<file path="src/rtl/cam_capture_rgb444.sv">
// OV7670 capture stage: pairs RGB565 bytes into RGB444 pixels and writes them to the frame buffer.
// Optional colour-bar generator enabled by defining CAM_CAPTURE_TESTPAT_EN.
module cam_capture_rgb444 #(
    parameter int AW           = 15,
    parameter int DW           = 12,
    parameter int CAM_SCREEN_X = 160,
    parameter int CAM_SCREEN_Y = 120
) (
    input  logic          clk,
    input  logic          rst,
    input  logic          CAM_vsync,
    input  logic          CAM_href,
    input  logic [7:0]    CAM_px_data,
    output logic [AW-1:0] DP_RAM_addr_in,
    output logic [DW-1:0] DP_RAM_data_in,
    output logic          DP_RAM_regW,
    output logic          frame_done,
    output logic          overflow
);

    localparam logic [AW-1:0] PIX_LAST = AW'(CAM_SCREEN_X * CAM_SCREEN_Y);

    typedef enum logic [1:0] {IDLE, SYNC, CAPTURE} state_t;

    state_t        state, state_nx;
    logic          phase;
    logic [7:0]    byte1;
    logic [AW-1:0] pix_cnt;
    logic          start_cap, end_cap, emit, wr;
    logic [DW-1:0] pixel;

    always_comb begin
        state_nx  = state;
        start_cap = 1'b0;
        end_cap   = 1'b0;
        case (state)
            IDLE:    if (CAM_vsync) state_nx = SYNC;
            SYNC:    if (!CAM_vsync) begin
                         state_nx  = CAPTURE;
                         start_cap = 1'b1;
                     end
            CAPTURE: if (CAM_vsync) begin
                         state_nx = SYNC;
                         end_cap  = 1'b1;
                     end
            default: state_nx = IDLE;
        endcase
    end

    // vsync dominates href, so a byte seen during blanking never completes a pixel
    assign emit = (state == CAPTURE) && !CAM_vsync && CAM_href && phase;
    assign wr   = emit && (pix_cnt != PIX_LAST);

`ifdef CAM_CAPTURE_TESTPAT_EN
    localparam int CW = $clog2(CAM_SCREEN_X);

    logic [CW-1:0] col;
    logic [CW-1:0] bar;
    logic          unused_cam;

    assign unused_cam = ^{byte1, CAM_px_data};
    assign bar        = col / CW'(20);

    always_comb begin
        pixel = '0;
        case (bar[2:0])
            3'd0: pixel = DW'(12'hFFF);
            3'd1: pixel = DW'(12'hFF0);
            3'd2: pixel = DW'(12'h0FF);
            3'd3: pixel = DW'(12'h0F0);
            3'd4: pixel = DW'(12'hF0F);
            3'd5: pixel = DW'(12'hF00);
            3'd6: pixel = DW'(12'h00F);
            default: pixel = DW'(12'h000);
        endcase
        if (bar >= CW'(8)) pixel = '0;
    end

    // column tracks pix_cnt mod line width without a divider
    always_ff @(posedge clk) begin
        if (!rst || start_cap) col <= '0;
        else if (wr)           col <= (col == CW'(CAM_SCREEN_X - 1)) ? '0 : col + 1'b1;
    end
`else
    assign pixel = DW'({byte1[7:4], byte1[2:0], CAM_px_data[7], CAM_px_data[4:1]});
`endif

    always_ff @(posedge clk) begin
        if (!rst) begin
            state          <= IDLE;
            phase          <= 1'b0;
            byte1          <= '0;
            pix_cnt        <= '0;
            DP_RAM_addr_in <= '0;
            DP_RAM_data_in <= '0;
            DP_RAM_regW    <= 1'b0;
            frame_done     <= 1'b0;
            overflow       <= 1'b0;
        end else begin
            state       <= state_nx;
            DP_RAM_regW <= 1'b0;
            frame_done  <= end_cap;
            if (start_cap) begin
                pix_cnt  <= '0;
                phase    <= 1'b0;
                overflow <= 1'b0;
            end else if (state == CAPTURE) begin
                if (!CAM_vsync && CAM_href && !phase) begin
                    byte1 <= CAM_px_data;
                    phase <= 1'b1;
                end else begin
                    phase <= 1'b0;
                end
                if (wr) begin
                    DP_RAM_addr_in <= pix_cnt;
                    DP_RAM_data_in <= pixel;
                    DP_RAM_regW    <= 1'b1;
                    pix_cnt        <= pix_cnt + 1'b1;
                end else if (emit) begin
                    overflow <= 1'b1;
                end
            end
        end
    end

endmodule

</file>
<file path="config.mk">
export PLATFORM = ihp-sg13g2
export DESIGN_NAME = cam_capture_rgb444
export DESIGN_NICKNAME = d
export VERILOG_FILES = /design/src/rtl/cam_capture_rgb444.sv
export SDC_FILE = /design/constraint.sdc
export NUM_CORES = 1
export LEC_CHECK = 0
export BUFFER_PORTS_ARGS = -buffer_cell sg13g2_buf_4
export CAP_MARGIN = 25
export CORE_ASPECT_RATIO = 1.4
export CORE_UTILIZATION = 53
export CTS_CLUSTER_DIAMETER = 30
export DETAILED_ROUTE_END_ITERATION = 6
export GPL_ROUTABILITY_DRIVEN = 0
export PLACE_DENSITY_LB_ADDON = 0.05
export SLEW_MARGIN = 30
export SYNTH_ARGS = -nofsm -noshare
export SYNTH_HDL_FRONTEND = slang
export SYNTH_SLANG_ARGS = --single-unit
</file>
<file path="constraint.sdc">
create_clock -name clk -period 2.3 [get_ports clk]
set_clock_uncertainty 0.05 [all_clocks]
set_input_delay 0.23 -clock clk [delete_from_list [all_inputs] [get_ports clk]]
set_output_delay 0.23 -clock clk [all_outputs]
set_load 0.02 [all_outputs]
</file>
==> metrics.cfg, run 1 <==
[floorplanning]
die_y_um=146.8
die_w_um=114.8
dieArea_sq_um=16860
pin_count=42
coreArea_sq_um=8682
fp-row-count=29
initial_utilization_pct=54.48
num_tap_cells=0

[finish]
final_cells=351
fillers=441
antennaDiodeCount=0
drive_above_1_share_pct=17.66
post-route-util_pct=66.04
nets=364
syn2layout_area_growth_pct=21.21

[grt]
grt-ovfl-total=0
grt_pass1_wl_mm=12.00
grt_pass1_vias=1935
grt_max_degree=9
track_usage_pct=6.446
antenna_found_initial=0

[run_status]
status=finished clean

[synthesis]
yosysSeqAreaShare_pct=56.96
synthTopCellsByCount=dfrbpq_1, a21oi_1, nand2_1
netlist_area_sq_um=4730
synthTopCellsByArea=dfrbpq_1, mux2_1, a21oi_1
yosysMostFrequentCell=dfrbpq_1
synth_cell_types=31
synth.largest_area_cell=dfrbpq_1
avgSynthCellArea_sq_um=19.31
ys_ff_latch=55
ys.flop_type=dfrbpq_1
syn_inst=245
yosysTopAreaCellShare_pct=56.96
synth_warnings=1

[clocking]
cts_tree=done
postCtsSetupRepairBufs=0
cts_buffer_depth=2
clock_sinks=55
ctsResizeCount=0
cts.htree.levels=3
clk_pin_slew_ns=0.05
cts_buffers=9
clkLatencyLatePin_ns=0.23
cts_root_buffer=buf_4
cts_hold_buffers=0

[power]
p_leak_nw=211.4
p_per_area_nw_per_um2=291.2
ir_drop_mv=3.055

[detailed_routing]
drt_pass1_iterations=4
wl_metal3_mm=2.882
vias=1824
drc=0
drt_iter0_markers=112
wl_mm=7.184
vias_per_cell=5.197
ant_nets=0
wl_per_cell_um=20.47
wl_metal2_mm=4.215
route.metal4.wl_um=86

[sta]
fanout_violations=0
slew_headroom_pct=85.12
tightest_slew_ns=0.3732
rsz0062_at_grt=false
setup_tns_ns=0
fin_crit_ns=1.762
setup_viol=0
period_share_pct=76.62
maxSlewViolCount=0
timing.fmax_ghz=0.5674
finalHoldViolCount=0

[setup_path]
crit_type=register to register
critical_path_arrival_ns=1.83
start_kind=register
cp_slowest_stage_delay_ns=0.31
crit_slowest_cell=o21ai_1
crit_family=buffers and inverters
crit_buf_inv=2
cp_max_fo=8
crit_required_ns=2.37
setup.worst_path.end_class=register
crit_path_cell_trace=or2_1, or4_1, o21ai_1, buf_2, buf_1, mux2_1, and2_1

[placement]
hpwl_mm=5.783
numPortBuffers=41
placed_cells=341

[job]
cap_violations=0

[min_path]
hold_class=primary input to register

## layer usage
layer,vias to the layer above,share of wire [%],GRT usage [%]
Metal1,1023,-,-
Metal2,780,59,17.35
Metal3,21,40,9.179
Metal4,0,1.2,0
Metal5,-,0,0
## power by group
group	total, mW	switching [mW]	internal, mW
combinational	0.0408	0.0266	0.0142
clock	0.336	0.191	0.146
sequential	1.29	0.00132	1.29
## state kept, by name (all words and copies together) (netlist names)
register / flops
phase: 1
pix_cnt: 15
overflow: 1
DP_RAM_addr_in: 15
DP_RAM_data_in: 12
state: 2
byte1: 7
DP_RAM_regW: 1
frame_done: 1
## cell type report
cell class                      instances  area, sq um  share of cell area (%)
Sequential cell                        55         2694                   46.99
Multi-Input combinational cell        169         1765                   30.79
Timing Repair Buffer                   56        705.8                   12.31
Tie cell                               55        399.2                   6.962
Clock buffer                            9        130.6                   2.278
Inverter                                6        32.66                  0.5696
Clock inverter                          1        5.443                 0.09494
## placed cells by master, fill, tap and decap left out, types with 6 or more instances in the layout
cell / count
a21oi_1: 23
tiehi: 55
inv_1: 7
o21ai_1: 15
buf_4: 50
xnor2_1: 6
and2_1: 21
buf_1: 14
nand2_1: 23
or2_1: 7
dfrbpq_1: 55
mux2_2: 6
nor2_1: 19
mux2_1: 14
## path summary, 6_finish.rpt
| path | depth (start not counted) | slack (ns) | end | from |
|---|---|---|---|---|
| max reg2reg | 7 | 0.54 | DP_RAM_data_in[5]$_SDFFE_PN0P_ | pix_cnt[1]$_SDFFE_PP0P_ |
| min | 3 | 0.12 | byte1[5]$_SDFFE_PN0P_ | CAM_px_data[5] |
| max | 7 | 0.54 | DP_RAM_data_in[5]$_SDFFE_PN0P_ | pix_cnt[1]$_SDFFE_PP0P_ |
| min reg2reg | 2 | 0.25 | DP_RAM_addr_in[13]$_SDFFE_PN0P_ | DP_RAM_addr_in[13]$_SDFFE_PN0P_ |
## cells by family (layout without fill, tap and decap cells)
kind of cell / Yosys count / count (layout) / synth area share, %
other: 1 / 55 / 0.1534
buffers and inverters: 20 / 72 / 5.562
and+or+nand+nor: 101 / 101 / 19.10
muxes: 20 / 20 / 7.902
AOI/OAI and AO/OA: 40 / 40 / 7.863
DFF: 55 / 55 / 56.96
xor gates and xnor gates: 8 / 8 / 2.455
## metrics by stage
stage	instance area, sq um	total power [mW]	hold WS, ns	setup WS, ns
floorplan	5122	1.333	0.2237	1.054
global placement	5597	1.350	0.2333	0.6180
detailed placement	5597	1.351	0.2426	0.5681
CTS	5734	1.684	0.1051	0.5486
global route	5734	1.727	0.08976	0.4338
finish	5734	1.670	0.1175	0.5377
## tightest hold or removal path: cells and delay by family
family | cells | cell delay [ns]
compound gates | 1 | 0.05
simple gates | 1 | 0.03
buf+inv | 1 | 0.06
No activity file was read; power rests on OpenSTA's default activity.
==> run 2: changes to the inputs <==
Settings changed: CORE_UTILIZATION 53 to 51.
Clock period 2.3 ns to 1.48 ns, I/O delays scaled along.
==> metrics.cfg, run 2 (same netlist as run 1, synthesis figures left out) <==
[setup_path]
r2r_setup_slack_ns=0.11
critical_path_arrival_ns=1.45
cp_max_fo=8
crit_required_ns=1.55
crit_type=register to register
worstReg2RegStart=pix_cnt[1]$_SDFFE_PP0P_
setup.worst_path.end_class=register
start_kind=register
regToRegEndpoint=DP_RAM_data_in[9]$_SDFFE_PN0P_
rr_worst_depth=7

[power]
sequentialPowerShare_pct=77.0
p_per_area_nw_per_um2=438.9
p_int_mw=2.258
clkPwrFrac_pct=20.3
finalPower_mw=2.607
swShare_pct=13.39
ir_drop_mv=2.514
switchingPower_mw=0.3490
p_leak_nw=212.3
pwr-share-comb_pct=2.6

[finish]
antennaDiodeCount=0
final_cell_mix=tiehi, dfrbpq_1, buf_4, buf_1, a21oi_1
drive_above_1_share_pct=19.78
fillers=456
top_regs=DP_RAM_addr_in (15), pix_cnt (15), DP_RAM_data_in (12)
nets=382
multi_input_area_sq_um=1780
syn2layout_area_growth_pct=25.59
final_common_cell=tiehi
regArea_sq_um=2698

[sta]
finalHoldViolCount=0
fin_crit_ns=1.373
timing.fmax_ghz=0.7283
setup_tns_ns=0
maxSlewViolCount=0
slew_headroom_pct=78.85
period_share_pct=92.78
setup_viol=0
tightest_slew_ns=0.5303
rsz0062_at_grt=false
fanout_violations=0

[min_path]
hold_class=primary input to register
hold_path_end=byte1[0]$_SDFFE_PN0P_
holdPathStages=3
holdCritStartpoint=CAM_px_data[0]

[detailed_routing]
vias_per_cell=5.190
drt_pass1_iterations=4
ant_nets=0
wl_per_cell_um=20.75
wl_mm=7.658
wl_metal3_mm=3.181
vias=1915
drt_iter0_markers=123
drc=0
wl_metal2_mm=4.340
route.metal4.wl_um=136

[clocking]
cts.htree.levels=3
cts_buffers=9
cts_buffer_depth=2
cts_tree=done
cts_root_buffer=buf_4
clock_sinks=55
clkLatencyLatePin_ns=0.23
clk_pin_slew_ns=0.05

[run_status]
status=finished clean

[grt]
grt_pass1_wl_mm=12.84
antenna_found_initial=0
grt-ovfl-total=0
track_usage_pct=6.659
grt_max_degree=9
grt_pass1_vias=2008

[floorplanning]
die_y_um=149.0
pin_count=42
dieArea_sq_um=17340
die_w_um=116.4
coreArea_sq_um=8892
fp-row-count=29
initial_utilization_pct=53.19
num_tap_cells=0

[placement]
hpwl_mm=6.064
numPortBuffers=41

[job]
cap_violations=0

[run 2: power by group through the flow]
stage	clock (mW)	combinational (mW)	sequential, mW
floorplan	0	0.0349	2.04
global placement	0	0.0659	2.04
detailed placement	0	0.0668	2.04
CTS	0.554	0.0668	2.01
global route	0.604	0.0783	2.00
finish	0.530	0.0685	2.01
[run 2: worst max-delay path by stage]
| stage | start | end | slack [ns] |
|---|---|---|---|
| floorplan | pix_cnt[1]$_SDFFE_PP0P_ | DP_RAM_data_in[1]$_SDFFE_PN0P_ | 0.23 |
| global route | pix_cnt[1]$_SDFFE_PP0P_ | pix_cnt[2]$_SDFFE_PP0P_ | 0.008 |
| CTS | pix_cnt[2]$_SDFFE_PP0P_ | pix_cnt[12]$_SDFFE_PP0P_ | 0.05 |
| global placement | pix_cnt[2]$_SDFFE_PP0P_ | pix_cnt[12]$_SDFFE_PP0P_ | 0.08 |
| finish | pix_cnt[1]$_SDFFE_PP0P_ | DP_RAM_data_in[9]$_SDFFE_PN0P_ | 0.11 |
| detailed placement | pix_cnt[2]$_SDFFE_PP0P_ | pix_cnt[12]$_SDFFE_PP0P_ | 0.07 |
[run 2: stage by stage]
step / hold slack [ns] / instances / cell area (sq um) / utilization, % / setup WS [ns]
5_1_grt: 0.01401 / 369 / 5940 / 66.80 / 0.008323
3_3_place_gp: 0.2302 / 356 / 5743 / 64.58 / 0.08465
3_5_place_dp: 0.2418 / 356 / 5743 / 64.58 / 0.06919
2_1_floorplan: 0.1917 / 299 / 5122 / - / 0.2341
6_report: 0.03123 / 369 / 5940 / 66.80 / 0.1069
4_1_cts: 0.02175 / 366 / 5879 / 66.11 / 0.05088
[run 2: timing repair]
action                     CTS  global route
hold buffers                 0             0
resized for setup            0             9
hold endpoints to repair     0             0
setup buffers                0             3
setup endpoints to repair    0            26
[run 2: layer usage]
layer / vias to the layer above / share of wire [%] / track usage, %
Metal1: 1066 / - / -
Metal2: 826 / 57 / 18.49
Metal3: 23 / 42 / 9.472
Metal4: 0 / 1.8 / 0
Metal5: - / 0 / 0
[run 2: worst max-delay path: stages (launching register included)]
cell      delay [ns]
dfrbpq_2        0.21
or2_1           0.11
or4_1           0.22
o21ai_1         0.15
buf_1           0.14
buf_4           0.14
mux2_1          0.17
and2_1          0.08
[run 2: cell type report]
cell class                      instances  area share, %
Inverter                                6         0.5498
Clock buffer                            9          2.199
Sequential cell                        55          45.42
Tie cell                               55          6.720
Clock inverter                          1        0.09163
Timing Repair Buffer                   74          15.06
Multi-Input combinational cell        169          29.96
==> run 3: changes to the inputs <==
--- a/config.mk
+++ b/config.mk
@@ -9,5 +9,6 @@
 export CAP_MARGIN = 25
 export CORE_ASPECT_RATIO = 1.4
-export CORE_UTILIZATION = 51
+export CORE_MARGIN = 20
+export CORE_UTILIZATION = 50
 export CTS_CLUSTER_DIAMETER = 30
 export DETAILED_ROUTE_END_ITERATION = 6
==> constraint.sdc (replaced) <==
create_clock -name clk -period 1.48 [get_ports clk]
set_clock_uncertainty 0.05 [all_clocks]
set_input_delay 0.074 -clock clk [delete_from_list [all_inputs] [get_ports clk]]
set_output_delay 0.074 -clock clk [all_outputs]
set_load 0.02 [all_outputs]
==> metrics.cfg, run 3 (same netlist as run 1, synthesis figures left out) <==
[sta]
setup_tns_ns=0
fin_crit_ns=1.398
period_share_pct=94.47
rsz0062_at_grt=true
fanout_violations=0
finalHoldViolCount=0
tightest_slew_ns=0.3799
setup_viol=0
maxSlewViolCount=0
timing.fmax_ghz=0.7152
slew_headroom_pct=84.85

[min_path]
holdPathStages=3
holdCritStartpoint=CAM_px_data[3]
hold_class=primary input to register

[floorplanning]
initial_utilization_pct=52.88
die_w_um=122.2
coreArea_sq_um=8945
pin_count=42
num_tap_cells=0
dieArea_sq_um=18950
die_y_um=155.1
fp-row-count=29

[setup_path]
cp_max_fo=7
crit_end=DP_RAM_data_in[9]$_SDFFE_PN0P_
setup.worst_path.end_class=register
rr_worst_depth=7
worstReg2RegStart=pix_cnt[1]$_SDFFE_PP0P_
crit_type=register to register
r2r_setup_slack_ns=0.08
crit_required_ns=1.56
startpoint=pix_cnt[1]$_SDFFE_PP0P_
critical_path_arrival_ns=1.47
start_kind=register
regToRegEndpoint=DP_RAM_data_in[9]$_SDFFE_PN0P_

[grt]
grt_max_degree=9
grt-ovfl-total=0
antenna_found_initial=0
grt_pass1_wl_mm=12.87
grt_pass1_vias=2027
track_usage_pct=6.259

[finish]
fillers=432
top_regs=DP_RAM_addr_in (15), pix_cnt (15), DP_RAM_data_in (12)
nets=389
design_area_sq_um=6033
drive_above_1_share_pct=17.55
syn2layout_area_growth_pct=27.54
final_cell_mix=dfrbpq_1, tiehi, buf_4, buf_1
antennaDiodeCount=0

[detailed_routing]
wl_per_cell_um=21.22
vias=1921
wl_mm=7.978
drc=0
drt_pass1_iterations=4
vias_per_cell=5.109
drt_iter0_markers=96
ant_nets=0

[placement]
dpl-instance-area_sq_um=5728
hpwl_mm=6.380
numPortBuffers=41

[clocking]
clkLatencyLatePin_ns=0.24
cts_root_buffer=buf_4
cts.htree.levels=3
cts_buffers=9
cts_buffer_depth=2
clk_pin_slew_ns=0.05
cts_tree=done
clock_sinks=55
postCtsSetupRepairBufs=0

[job]
cap_violations=0

[power]
p_per_area_nw_per_um2=433.5
ir_drop_mv=2.538
p_leak_nw=219.0

[run_status]
status=finished clean

==> run 3: critical path, cell delays in order, from the launching register on <==
cell      delay, ns
dfrbpq_1       0.23
or2_1          0.12
or4_1          0.22
o21ai_1        0.13
buf_2          0.16
buf_4          0.14
mux2_1         0.16
and2_1         0.08
==> run 3: worst min-delay path by stage <==
stage,to
2_1_floorplan,state[0]$_SDFFE_PN0P_
4_1_cts,DP_RAM_data_in[2]$_SDFFE_PN0P_
3_5_place_dp,state[1]$_SDFFE_PN0P_
3_3_place_gp,state[1]$_SDFFE_PN0P_
6_report,DP_RAM_data_in[2]$_SDFFE_PN0P_
5_1_grt,DP_RAM_data_in[2]$_SDFFE_PN0P_
==> run 3: layout make-up <==
class	count	area, sq um	share of cell area, %
inverter	6	32.66	0.5414
multi-input combinational	169	1765	29.26
tie	55	399.2	6.617
clock inverter	1	5.443	0.09023
timing repair buffer	81	1005	16.66
sequential	55	2694	44.66
clock buffer	9	130.6	2.165
==> run 3: power breakdown <==
part / switching, mW / internal (mW) / total (mW)
Combinational: 0.0446 / 0.0369 / 0.0815
Sequential: 0.00199 / 2.01 / 2.01
Clock: 0.299 / 0.226 / 0.525
Total: 0.346 / 2.27 / 2.62
==> run 3: per-layer routing <==
metal	global-route usage [%]	vias up	routed length, um
Metal1	-	1078	-
Metal5	0	-	0
Metal3	8.596	20	3110
Metal4	0	0	47
Metal2	17.33	823	4820
==> run 3: repair_timing <==
item / 4_1_cts / 5_1_grt
resized for setup: 0 / 1
endpoints found under the hold margin: 10 / 0
setup endpoints to repair: 0 / 6
hold buffers: 10 / 0
==> run 3: per-stage QoR <==
| step | hold WS [ns] | power (mW) | worst slack, ns | cells | util, % |
|---|---|---|---|---|---|
| after CTS | 0.04346 | 2.633 | 0.06206 | 376 | 67.38 |
| after global routing | 0.04442 | 2.690 | -0.006493 | 376 | 67.44 |
| after floorplan | 0.1177 | 2.072 | 0.2341 | 299 | - |
| after global placement | 0.1915 | 2.099 | 0.1012 | 356 | 64.04 |
| final | 0.05023 | 2.615 | 0.08180 | 376 | 67.44 |
| after detailed placement | 0.1945 | 2.100 | 0.07822 | 356 | 64.04 |
